==> config.mk <==
export PLATFORM = ihp-sg13g2
export DESIGN_NAME = vector_reg_bank
export DESIGN_NICKNAME = d
export VERILOG_FILES = /design/src/rtl/vector_reg_bank.sv
export SDC_FILE = /design/constraint.sdc
export NUM_CORES = 1
export LEC_CHECK = 0
export ABC_AREA = 1
export BUFFER_PORTS_ARGS = -buffer_cell sg13g2_buf_1
export CAP_MARGIN = 20
export CORE_MARGIN = 18
export CORE_UTILIZATION = 50
export CTS_CLUSTER_DIAMETER = 50
export DETAILED_ROUTE_END_ITERATION = 12
export PLACE_DENSITY = 0.71
export SYNTH_ARGS = -nofsm -noshare
export SYNTH_HDL_FRONTEND = slang
export SYNTH_SLANG_ARGS = --single-unit
==> constraint.sdc <==
create_clock -name clk -period 1.5 [get_ports clk]
set_input_delay 0.075 -clock clk [delete_from_list [all_inputs] [get_ports clk]]
set_output_delay 0.075 -clock clk [all_outputs]
set_load 0.005 [all_outputs]
==> src/rtl/vector_reg_bank.sv <==
// Vector register file with per-lane masked writes, pending scoreboard and bulk clear FSM (option: VREG_BYPASS_EN).
// Latency: reads combinational, writes/reservations take effect at the next edge; bulk clear runs NREGS cycles.
// Backpressure: rsv_ready drops while a register is pending or a clear runs; writes are dropped during clear.
module vector_reg_bank #(
  parameter int NREGS  = 8,
  parameter int LANES  = 4,
  parameter int LANE_W = 32,
  localparam int AW    = $clog2(NREGS),
  localparam int VW    = LANES * LANE_W
) (
  input  logic              clk,
  input  logic              rst,
  input  logic [AW-1:0]     rs1,
  input  logic [AW-1:0]     rs2,
  output logic [VW-1:0]     ro1,
  output logic [VW-1:0]     ro2,
  input  logic              write_enable,
  input  logic [AW-1:0]     rd,
  input  logic [LANES-1:0]  write_mask,
  input  logic [VW-1:0]     write_data,
  input  logic              rsv_valid,
  input  logic [AW-1:0]     rsv_rd,
  output logic              rsv_ready,
  output logic              busy1,
  output logic              busy2,
  input  logic              clr_req,
  output logic              clr_busy
);

  typedef enum logic {IDLE, CLEAR} state_t;

  state_t           state_q, state_d;
  logic [AW-1:0]    cnt_q, cnt_d;
  logic [VW-1:0]    rf [NREGS];
  logic [NREGS-1:0] pending;

  logic idle;
  logic clr_start;
  logic do_wr;
  logic do_rsv;

  assign idle      = (state_q == IDLE);
  assign clr_start = idle && clr_req;
  // clr_req in the same cycle swallows any write or reservation
  assign do_wr     = idle && !clr_req && write_enable;
  assign do_rsv    = idle && !clr_req && rsv_valid && rsv_ready;
  assign rsv_ready = idle && !pending[rsv_rd];
  assign clr_busy  = !idle;

  always_ff @(posedge clk or negedge rst) begin
    if (!rst) begin
      state_q <= IDLE;
      cnt_q   <= '0;
    end else begin
      state_q <= state_d;
      cnt_q   <= cnt_d;
    end
  end

  always_comb begin
    state_d = state_q;
    cnt_d   = cnt_q;
    case (state_q)
      IDLE: begin
        if (clr_req) begin
          state_d = CLEAR;
          cnt_d   = '0;
        end
      end
      CLEAR: begin
        // counter wraps back to 0 as the last register is zeroed
        cnt_d = cnt_q + AW'(1);
        if (cnt_q == AW'(NREGS - 1)) state_d = IDLE;
      end
      default: state_d = IDLE;
    endcase
  end

  always_ff @(posedge clk or negedge rst) begin
    if (!rst) begin
      for (int i = 0; i < NREGS; i++) rf[i] <= '0;
    end else if (state_q == CLEAR) begin
      rf[cnt_q] <= '0;
    end else if (do_wr) begin
      for (int l = 0; l < LANES; l++) begin
        if (write_mask[l]) rf[rd][l*LANE_W +: LANE_W] <= write_data[l*LANE_W +: LANE_W];
      end
    end
  end

  // reservation is applied after the write-clear so a same-edge set wins
  always_ff @(posedge clk or negedge rst) begin
    if (!rst) begin
      pending <= '0;
    end else if (clr_start) begin
      pending <= '0;
    end else begin
      if (do_wr)  pending[rd]     <= 1'b0;
      if (do_rsv) pending[rsv_rd] <= 1'b1;
    end
  end

`ifdef VREG_BYPASS_EN
  logic byp1, byp2;

  assign byp1 = idle && write_enable && (rs1 == rd);
  assign byp2 = idle && write_enable && (rs2 == rd);

  always_comb begin
    ro1 = rf[rs1];
    ro2 = rf[rs2];
    for (int l = 0; l < LANES; l++) begin
      if (byp1 && write_mask[l]) ro1[l*LANE_W +: LANE_W] = write_data[l*LANE_W +: LANE_W];
      if (byp2 && write_mask[l]) ro2[l*LANE_W +: LANE_W] = write_data[l*LANE_W +: LANE_W];
    end
  end

  assign busy1 = pending[rs1] && !byp1;
  assign busy2 = pending[rs2] && !byp2;
`else
  assign ro1   = rf[rs1];
  assign ro2   = rf[rs2];
  assign busy1 = pending[rs1];
  assign busy2 = pending[rs2];
`endif

endmodule

==> impl_metrics.json, run 1 <==
{
  "outcome": "finished, violations left",
  "violations": "fanout limit, setup timing",
  "dp.cells": 8982,
  "clk_pin_slew_ps": 20,
  "die_h_um": 506.1,
  "grt_pass1_vias": 60298,
  "finalHoldViolCount": 0,
  "yosys.cell_count.top_type": "o21ai_1",
  "max_clock_freq_ghz": 0.6633,
  "setup.worst_path.end_class": "flip-flop",
  "wirelength_metal2_mm": 146.8,
  "cts_tree": "built",
  "die_area_sq_um": 256100,
  "cp.required_ps": 1790,
  "htreeDepth": 5,
  "wl_mm": 303.9,
  "worstPathMaxFanout": 8,
  "drv_fanout": 1,
  "core_area_sq_um": 220000,
  "crit_path_end": "pending[4]",
  "fin_crit_sh_pct": 100.5,
  "power.density_nw_per_um2": 669.7,
  "r2r_setup_slack_ps": 70,
  "power.leakage_nw": 6279,
  "yosys_warnings": 1,
  "wl_metal4_mm": 22.34,
  "grt_start_max_net_pins": 17,
  "dr_total_vias": 63256,
  "cts_buffer_depth": 4,
  "placed_area_sq_um": 120200,
  "avgSynthCellArea_sq_um": 14.27,
  "synthCells": 7745,
  "numPortBuffers": 408,
  "synth_top_cell_by_area": "dfrbpq_1",
  "antenna_cells": 0,
  "final_area_sq_um": 134900,
  "grt_overflow": 0,
  "dr.pass1.iters": 6,
  "clock_skew_ps": 15.16,
  "synth_top_area_share_pct": 45.94,
  "vdd_drop_max_mv": 51.05,
  "slew_viol_final": 0,
  "syn_nets": 7894,
  "syn_to_final_growth_pct": 22.09,
  "tightest_slew_ps": 550.2,
  "die_x_um": 506.1,
  "arrival_ps": 1790,
  "synth_commonest_cells": "1948 x o21ai_1, 1198 x nand2_1, 1036 x dfrbpq_1",
  "ys_types": 25,
  "cts_buffers": 216,
  "routedWlPerCell_um": 32.13,
  "hpwl_mm": 234.2,
  "tap_cells": 0,
  "ys_ff_latch": 1036,
  "final_cells": 9457,
  "clk_latency_ps": 430,
  "root_buffer": "buf_16",
  "initial_core_util_pct": 50.21,
  "vias_per_cell": 6.689,
  "wl_metal3_mm": 134.4,
  "synth-seq-area-share_pct": 45.94,
  "finalCriticalPeriod_ps": 1508,
  "fillerInstances": 11396,
  "min_path_type": "in -> reg",
  "hp-start": "rsv_valid",
  "grt_pass1_wl_mm": 449.1,
  "place.gp.congestion": 0.5237,
  "grtUsageTotal_pct": 14.77,
  "r2r_start": "state_q",
  "final_layout_size_suffix_gt1_share_pct": 13.95,
  "synth_flop_cell": "dfrbpq_1",
  "crit_path_start": "rsv_rd[1]",
  "finalWorstSetupSlack_ps": -7.629,
  "max_slew_margin_pct": 78.06,
  "ant_nets": 0,
  "setup_viol": 2,
  "syn_area_sq_um": 110500,
  "nNetsFinal": 9509,
  "setup.worst_path.start_class": "input pin",
  "grt_setup_unrepaired": "yes",
  "drtIter0Drc": 5235,
  "antenna_found_initial": 1,
  "r2r_cells": 12,
  "fp-row-count": 124,
  "r2r-end": "rf[924]",
  "worstSetupPathType": "in -> reg",
  "drv_cap": 0,
  "yosys-top-cells-area": "dfrbpq_1 46%, o21ai_1 16%, nand2_1 7.9%, a21oi_1 6.5%, a22oi_1 5.1%",
  "cts.sinks": 1036,
  "drcViolationCount": 0,
  "design.portCount": 409
}
-- routing by layer --
metal	track usage, %	share of wire, %
Metal2	35.86	48
Metal5	0	0.10
Metal4	1.011	7.4
Metal3	23.45	44
-- power by group --
group | internal, W | switching [W]
clock network | 0.0248 | 0.0104
logic | 0.00630 | 0.0101
registers | 0.0384 | 0.000314
total | 0.0695 | 0.0208
-- how the worst min path moves through the flow --
stage / end / slack [ps] / depth (start not counted)
2_1_floorplan: cnt_q[0] / 170 / 0
3_3_place_gp: rf[172] / 280 / 2
3_5_place_dp: rf[836] / 280 / 2
4_1_cts: pending[4] / 5 / 4
5_1_grt: pending[4] / 40 / 4
6_report: pending[4] / 110 / 4
-- layout by cell type (no fill, tap or decap), types with 15 or more instances in the layout --
cell type	netlist	routed
o21ai_1	1948	1948
buf_1	363	1459
nand2_1	1198	1195
dfrbpq_1	1036	1028
a21oi_1	787	785
inv_1	618	620
a22oi_1	517	517
nand2b_1	385	385
buf_2	216	266
nand2_2	250	253
buf_16	24	250
buf_8	84	174
dlygate4sd3_1	0	134
nor2_2	111	125
buf_4	56	118
inv_2	53	92
nor2_1	42	28
inv_4	4	15
-- critical path, cell delays in order --
cell           delay, ps
dlygate4sd3_1        480
nand2_1              120
nor2b_1               70
nand2_1               40
nand3_1              100
nor2b_2              110
buf_1                110
buf_1                 70
buf_1                 70
buf_1                 80
buf_1                 70
buf_1                 70
buf_1                 80
buf_1                 80
nand4_1               90
a21oi_1               80
-- sequential cells by signal, indices dropped and copies added (netlist names) --
register	flops
rf	1024
pending	8
cnt_q	3
state_q	1
-- layout make-up --
type                       count  area [sq um]  share of cell area, %
timing repair buffer        2140         20790                  15.42
inverter                     675          3832                  2.841
multi-input combinational   5291         47540                  35.25
sequential                  1036         50770                  37.63
clock buffer                 263         11580                  8.586
clock inverter                52         373.8                 0.2771
-- cells by family (layout without fill, tap and decap cells) --
| family | count (synthesis) | in the layout | synth area share (%) |
|---|---|---|---|
| AO/OA/AOI/OAI | 3264 | 3264 | 27.70 |
| AND/OR/NAND/NOR | 2027 | 2027 | 15.26 |
| buffers and inverters | 1418 | 3130 | 11.11 |
| flip-flops | 1036 | 1036 | 45.94 |
-- stage by stage --
stage	setup slack (ps)	power [W]	utilization [%]	TNS (ps)	hold slack, ps
final	-7.629	0.09034	61.31	-12.17	107.0
after global routing	-25.89	0.09261	61.31	-85.87	36.34
after CTS	2.045	0.08991	61.11	0	5.061
after detailed placement	-372.2	0.05461	54.62	-52920	280.1
after floorplan	260.7	0.05004	-	0	172.0
after global placement	-377.6	0.05439	54.59	-47860	277.9
-- timing repair --
item	4_1_cts	5_1_grt
setup buffers	5	21
endpoints found under the hold margin	1036	0
resized for setup	19	74
setup endpoints to repair	235	424
pin swaps	5	19
hold buffers	136	0
(Power assumes the default switching activity.)
==> run 2: changes to the inputs <==
- CELL_PAD_IN_SITES_DETAIL_PLACEMENT: default -> 0
- CELL_PAD_IN_SITES_GLOBAL_PLACEMENT: default -> 2
- CORE_UTILIZATION: 50 -> 40
- PLACE_DENSITY: 0.71 -> 0.85
==> run 2 against run 1 <==
Net effect:
- the run still ends with fanout limit, setup timing unresolved
- core utilization shrank 10 points
- combinational power grew 21%
- total power grew 7.6%
- die area grew 23%
- sequential share of layout area shrank 1.3 points
- largest power group unchanged
==> impl_metrics.json, run 2 (synthesis results as in run 1) <==
{
  "dr_total_vias": 61603,
  "wl_mm": 321.0,
  "dr.pass1.iters": 5,
  "setup.worst_path.end_class": "flip-flop",
  "final_layout_size_suffix_gt1_share_pct": 16.98,
  "fin_hold_ws_ps": 220.8,
  "grt_overflow": 0,
  "worstSetupPathType": "in -> reg",
  "drv_cap": 0,
  "antenna_found_initial": 5,
  "cp.required_ps": 1810,
  "syn_to_final_growth_pct": 26.55,
  "largest_register_ffs": 1024,
  "drtIter0Drc": 4215,
  "vias_per_cell": 6.409,
  "slew_viol_final": 0,
  "r2r_setup_slack_ps": 20,
  "setup.worst_path.start_class": "input pin",
  "fin_crit_sh_pct": 100.6,
  "arrival_ps": 1820,
  "setup_viol": 13,
  "drv_fanout": 1,
  "nNetsFinal": 9627,
  "tap_cells": 0,
  "cp_top_family": "buffers and inverters",
  "grt_setup_unrepaired": "yes",
  "min_path_type": "in -> reg",
  "cts_tree": "built",
  "top_regs": "rf: 1024 flops, pending: 8 flops, cnt_q: 3 flops",
  "grtUsageTotal_pct": 12.69,
  "crit_buf_inv": 7,
  "regMostFlops": "rf",
  "drcViolationCount": 0,
  "fp-row-count": 138,
  "ant_nets": 0,
  "die_x_um": 561.6,
  "worstPathMaxFanout": 6,
  "tightest_slew_ps": 448.5,
  "dp_slack_ps": -225.5,
  "die_h_um": 561.6,
  "fin_setup_tns_ps": -58.55,
  "outcome": "finished, violations left",
  "htreeDepth": 5,
  "hpwl_mm": 251.2,
  "cpPeakStageDelay_ps": 430,
  "regArea_sq_um": 50810,
  "p_total_w": 0.09718,
  "clk_latency_ps": 450,
  "grt_pass1_vias": 61369,
  "finalWorstSetupSlack_ps": -9.712,
  "root_buffer": "buf_16",
  "initial_core_util_pct": 40.34,
  "power.density_nw_per_um2": 695.0,
  "slowest_stage": "dlygate4sd3_1",
  "final_util_pct": 51.04,
  "routedWlPerCell_um": 33.40,
  "die_area_sq_um": 315400,
  "finalCriticalPeriod_ps": 1510,
  "mostFrequentLayoutCells": "1948 x o21ai_1, 1388 x buf_1, 1167 x nand2_1",
  "finalHoldViolCount": 0,
  "multi_input_area_sq_um": 47650,
  "cts_buffer_depth": 4,
  "place.gp.congestion": 0.5062,
  "cts_buffers": 234,
  "final_common_cell": "o21ai_1",
  "grt_pass1_wl_mm": 467.3,
  "grt_start_max_net_pins": 17,
  "vdd_drop_max_mv": 30.92,
  "numPortBuffers": 408,
  "path_cells": "dlygate4sd3_1 -> buf_1 -> nor2_2 -> nand2_2 -> buf_8 -> o21ai_1 -> buf_4 -> inv_4 -> a21oi_2 -> o21ai_1 -> buf_8 -> buf_8 -> nand2_2 -> o21ai_1",
  "cts.sinks": 1036,
  "power.leakage_nw": 9347,
  "max_slew_margin_pct": 82.11,
  "clk_pin_slew_ps": 20,
  "core_area_sq_um": 273900,
  "fillerInstances": 15897,
  "max_clock_freq_ghz": 0.6624,
  "violations": "fanout limit, setup timing",
  "design.portCount": 409,
  "clock_skew_ps": 13.53
}
-- run 2: changes by cell type in the layout (fill, tap and decap cells not counted), sizes merged --
| cell | delta |
|---|---|
| inv | +24 |
| dlygate4sd2 | -2 |
| dlygate4sd3 | +3 |
| antennanp | +1 |
| buf | +129 |
-- run 2: power by group --
part	total (W)	internal [W]	switching (W)
registers	0.0387	0.0384	0.000318
clock network	0.0385	0.0273	0.0112
logic	0.0199	0.00917	0.0108
-- run 2: per-stage QoR --
stage,area (sq um),std cells
6_report,139800,9612
5_1_grt,139800,9612
4_1_cts,136700,9554
3_5_place_dp,120800,9016
3_3_place_gp,120700,9008
2_1_floorplan,110500,7745
-- run 2: layout make-up --
cell class | instances | area share, %
clock buffers | 293 | 9.101
clock inverters | 76 | 0.3984
inverters | 675 | 2.811
multi-input cells | 5291 | 34.08
repair buffers | 2240 | 17.27
flip-flops and latches | 1036 | 36.34
diodes | 1 | 0.003893
-- run 2: what timing repair did --
action,4_1_cts,5_1_grt
gates resized for setup,40,439
endpoints found under the setup margin,767,766
setup buffers,33,60
hold buffers,136,1
pin swaps,9,109
gates cloned,0,0
endpoints found under the hold margin,1036,4
-- run 2: per-layer routing --
metal   wire length [um]  GRT usage [%]  part of all wire [%]  vias up
Metal5               253       0.002142                 0.079        -
Metal4             14290         0.4740                   4.5       28
Metal3            147800          21.38                    46     2002
Metal2            158700          29.65                    49    28954
Metal1                 -              -                     -    30619
-- run 2: worst reg2reg max path: cells and delay by family (launching register included) --
family / cells / stage delay [ps]
AO/OA/AOI/OAI: 4 / 370
AND/OR/NAND/NOR: 3 / 220
flip-flops: 1 / 200
buffers and inverters: 5 / 560
-- run 2: path summary, 6_finish.rpt --
kind	startpoint	end	cells past startpoint
worst max-delay path	clr_req	rf[979]	14
min in group asynchronous	rst	rf[349]	4
max in group asynchronous	rst	rf[39]	6
worst min register to register	rf[155]	rf[155]	2
worst min-delay path	rd[0]	rf[543]	7
worst max register to register	state_q	rf[979]	12
==> run 3: changes to the inputs <==
- CTS_BUF_LIST: default -> sg13g2_buf_2
==> run 3 against run 2 <==
Net effect:
- the flow still finishes with violations (fanout limit, setup timing)
- via count is 3.2% higher
- final cell count is 5.4% higher
- count of clock-buffer cells in the layout is 52 lower
- largest cell class unchanged
==> impl_metrics.json, run 3 (synthesis results as in run 1) <==
{
  "place.gp.congestion": 0.5062,
  "core_area_sq_um": 273900,
  "tap_cells": 0,
  "largest_register_ffs": 1024,
  "wl_mm": 329.5,
  "final_common_cell": "o21ai_1",
  "routedWlPerCell_um": 32.53,
  "final_layout_size_suffix_gt1_share_pct": 25.42,
  "path_cells": "dlygate4sd3_1 -> buf_1 -> dlygate4sd3_1 -> inv_2 -> nor3_1 -> buf_1 -> buf_4 -> dlygate4sd3_1 -> buf_4 -> buf_1 -> nand2_1 -> o21ai_1",
  "dp_slack_ps": -225.5,
  "finalCriticalPeriod_ps": 1920,
  "dr_total_vias": 63582,
  "regMostFlops": "rf",
  "r2r_start": "state_q",
  "initial_core_util_pct": 40.34,
  "comb_power_share_pct": 31.8,
  "multi_input_area_sq_um": 48530,
  "grt_overflow": 0,
  "power.leakage_nw": 9200,
  "dr.pass1.iters": 5,
  "setup_viol": 1161,
  "cpPeakStageDelay_ps": 510,
  "crit_cells": 12,
  "drv_cap": 0,
  "cp_top_family": "buffers and inverters",
  "fin_setup_tns_ps": -116020,
  "worstPathMaxFanout": 8,
  "numPortBuffers": 408,
  "crit_path_start": "rd[0]",
  "switching_share_pct": 26.79,
  "max_clock_freq_ghz": 0.5209,
  "wl_metal3_mm": 149.4,
  "mostFrequentLayoutCells": "1948 x o21ai_1, 1523 x buf_1, 1063 x nand2_1",
  "design.portCount": 409,
  "finalWorstSetupSlack_ps": -419.8,
  "grt_setup_unrepaired": "yes",
  "grt_pass1_vias": 62742,
  "clk_latency_ps": 910,
  "grtUsageTotal_pct": 12.83,
  "clk_pin_slew_ps": 80,
  "p_int_w": 0.05343,
  "slowest_stage": "dlygate4sd3_1",
  "vdd_drop_max_mv": 51.21,
  "r2r_setup_slack_ps": -160,
  "crit_path_end": "rf[594]",
  "power.density_nw_per_um2": 520.7,
  "fp-row-count": 138,
  "antenna_cells": 0,
  "syn_to_final_growth_pct": 26.89,
  "grt_pass1_wl_mm": 474.2,
  "drv_fanout": 1,
  "tightest_slew_ps": 472.8,
  "final_util_pct": 51.18,
  "p_switching_w": 0.01955,
  "seq_power_share_pct": 52.3,
  "cp.required_ps": 2240,
  "clock_skew_ps": 54.41,
  "setup.worst_path.start_class": "input pin",
  "regArea_sq_um": 51400,
  "finalHoldViolCount": 0,
  "clock_power_share_pct": 16.0,
  "slew_viol_final": 0,
  "die_area_sq_um": 315400,
  "min_path_type": "in -> reg",
  "outcome": "finished, violations left",
  "wirelength_metal2_mm": 164.7,
  "cts_tree": "built",
  "fillerInstances": 16135,
  "nNetsFinal": 10144,
  "drtIter0Drc": 4355,
  "wl_metal4_mm": 15.19,
  "antenna_found_initial": 7,
  "fin_hold_ws_ps": 166.9,
  "max_slew_margin_pct": 81.15,
  "r2r_cells": 16,
  "drcViolationCount": 0,
  "cts_buffers": 234,
  "arrival_ps": 2660,
  "hpwl_mm": 251.2,
  "grt_start_max_net_pins": 17,
  "root_buffer": "buf_2",
  "die_x_um": 561.6,
  "crit_buf_inv": 9,
  "ant_nets": 0,
  "die_h_um": 561.6,
  "vias_per_cell": 6.278,
  "setup.worst_path.end_class": "flip-flop",
  "fin_crit_sh_pct": 128.0,
  "htreeDepth": 5,
  "cts.sinks": 1036,
  "cts_buffer_depth": 4,
  "worstSetupPathType": "in -> reg",
  "violations": "fanout limit, setup timing",
  "p_total_w": 0.07300,
  "top_regs": "rf: 1024 flops, pending: 8 flops, cnt_q: 3 flops",
  "r2r-end": "rf[824]"
}
-- run 3: cell count changes in the layout (fill, tap and decap cells not counted), sizes merged --
cell	delta
dlygate4sd3	+224
buf	+241
antennanp	-1
inv	+52
-- run 3: power by group through the flow --
| stage | sequential (W) | combinational (W) | clock [W] |
|---|---|---|---|
| 6_report | 0.0382 | 0.0232 | 0.0116 |
| 3_3_place_gp | 0.0390 | 0.0157 | 0 |
| 4_1_cts | 0.0381 | 0.0192 | 0.0115 |
| 3_5_place_dp | 0.0390 | 0.0158 | 0 |
| 5_1_grt | 0.0381 | 0.0246 | 0.0128 |
| 2_1_floorplan | 0.0389 | 0.0112 | 0 |
-- run 3: per-stage QoR --
stage | instance area, sq um | cells
2_1_floorplan | 110500 | 7745
5_1_grt | 140200 | 10128
6_report | 140200 | 10128
4_1_cts | 134000 | 9927
3_3_place_gp | 120700 | 9008
3_5_place_dp | 120800 | 9016
-- run 3: metal layers --
metal | GRT usage (%) | up-vias | share of wire (%)
Metal3 | 21.49 | 2084 | 45
Metal1 | - | 31540 | -
Metal2 | 30.13 | 29936 | 50
Metal5 | 0 | - | 0.050
Metal4 | 0.4935 | 22 | 4.6
-- run 3: worst min-delay path by stage --
stage               depth (start not counted)       end            from  slack, ps
detailed placement                          2   rf[816]         rf[816]        280
CTS                                         4   rf[409]             rst         30
global route                                8   rf[609]  write_data[97]         -2
finish                                      9   rf[958]   write_mask[1]        170
global placement                            2   rf[131]         rf[131]        280
floorplan                                   0  cnt_q[0]             rst        170
-- run 3: worst min-delay path, cell delays in order --
cell	delay (ps)
dlygate4sd3_1	360
buf_1	70
inv_1	110
nor2_1	80
buf_8	110
nand2_1	50
nor2_2	40
inv_2	80
o21ai_1	60
-- run 3: final cells by class --
| class | count | area share (%) |
|---|---|---|
| multi-input combinational | 5291 | 34.62 |
| sequential | 1036 | 36.66 |
| inverter | 675 | 3.330 |
| timing repair buffer | 2757 | 22.98 |
| clock buffer | 241 | 1.560 |
| clock inverter | 128 | 0.8477 |
-- run 3: repair_timing --
action,4_1_cts,5_1_grt
setup buffers,256,136
endpoints found under the setup margin,960,1282
hold endpoints to repair,1749,202
hold buffers,289,72
resized for setup,940,676
pin swaps,506,394
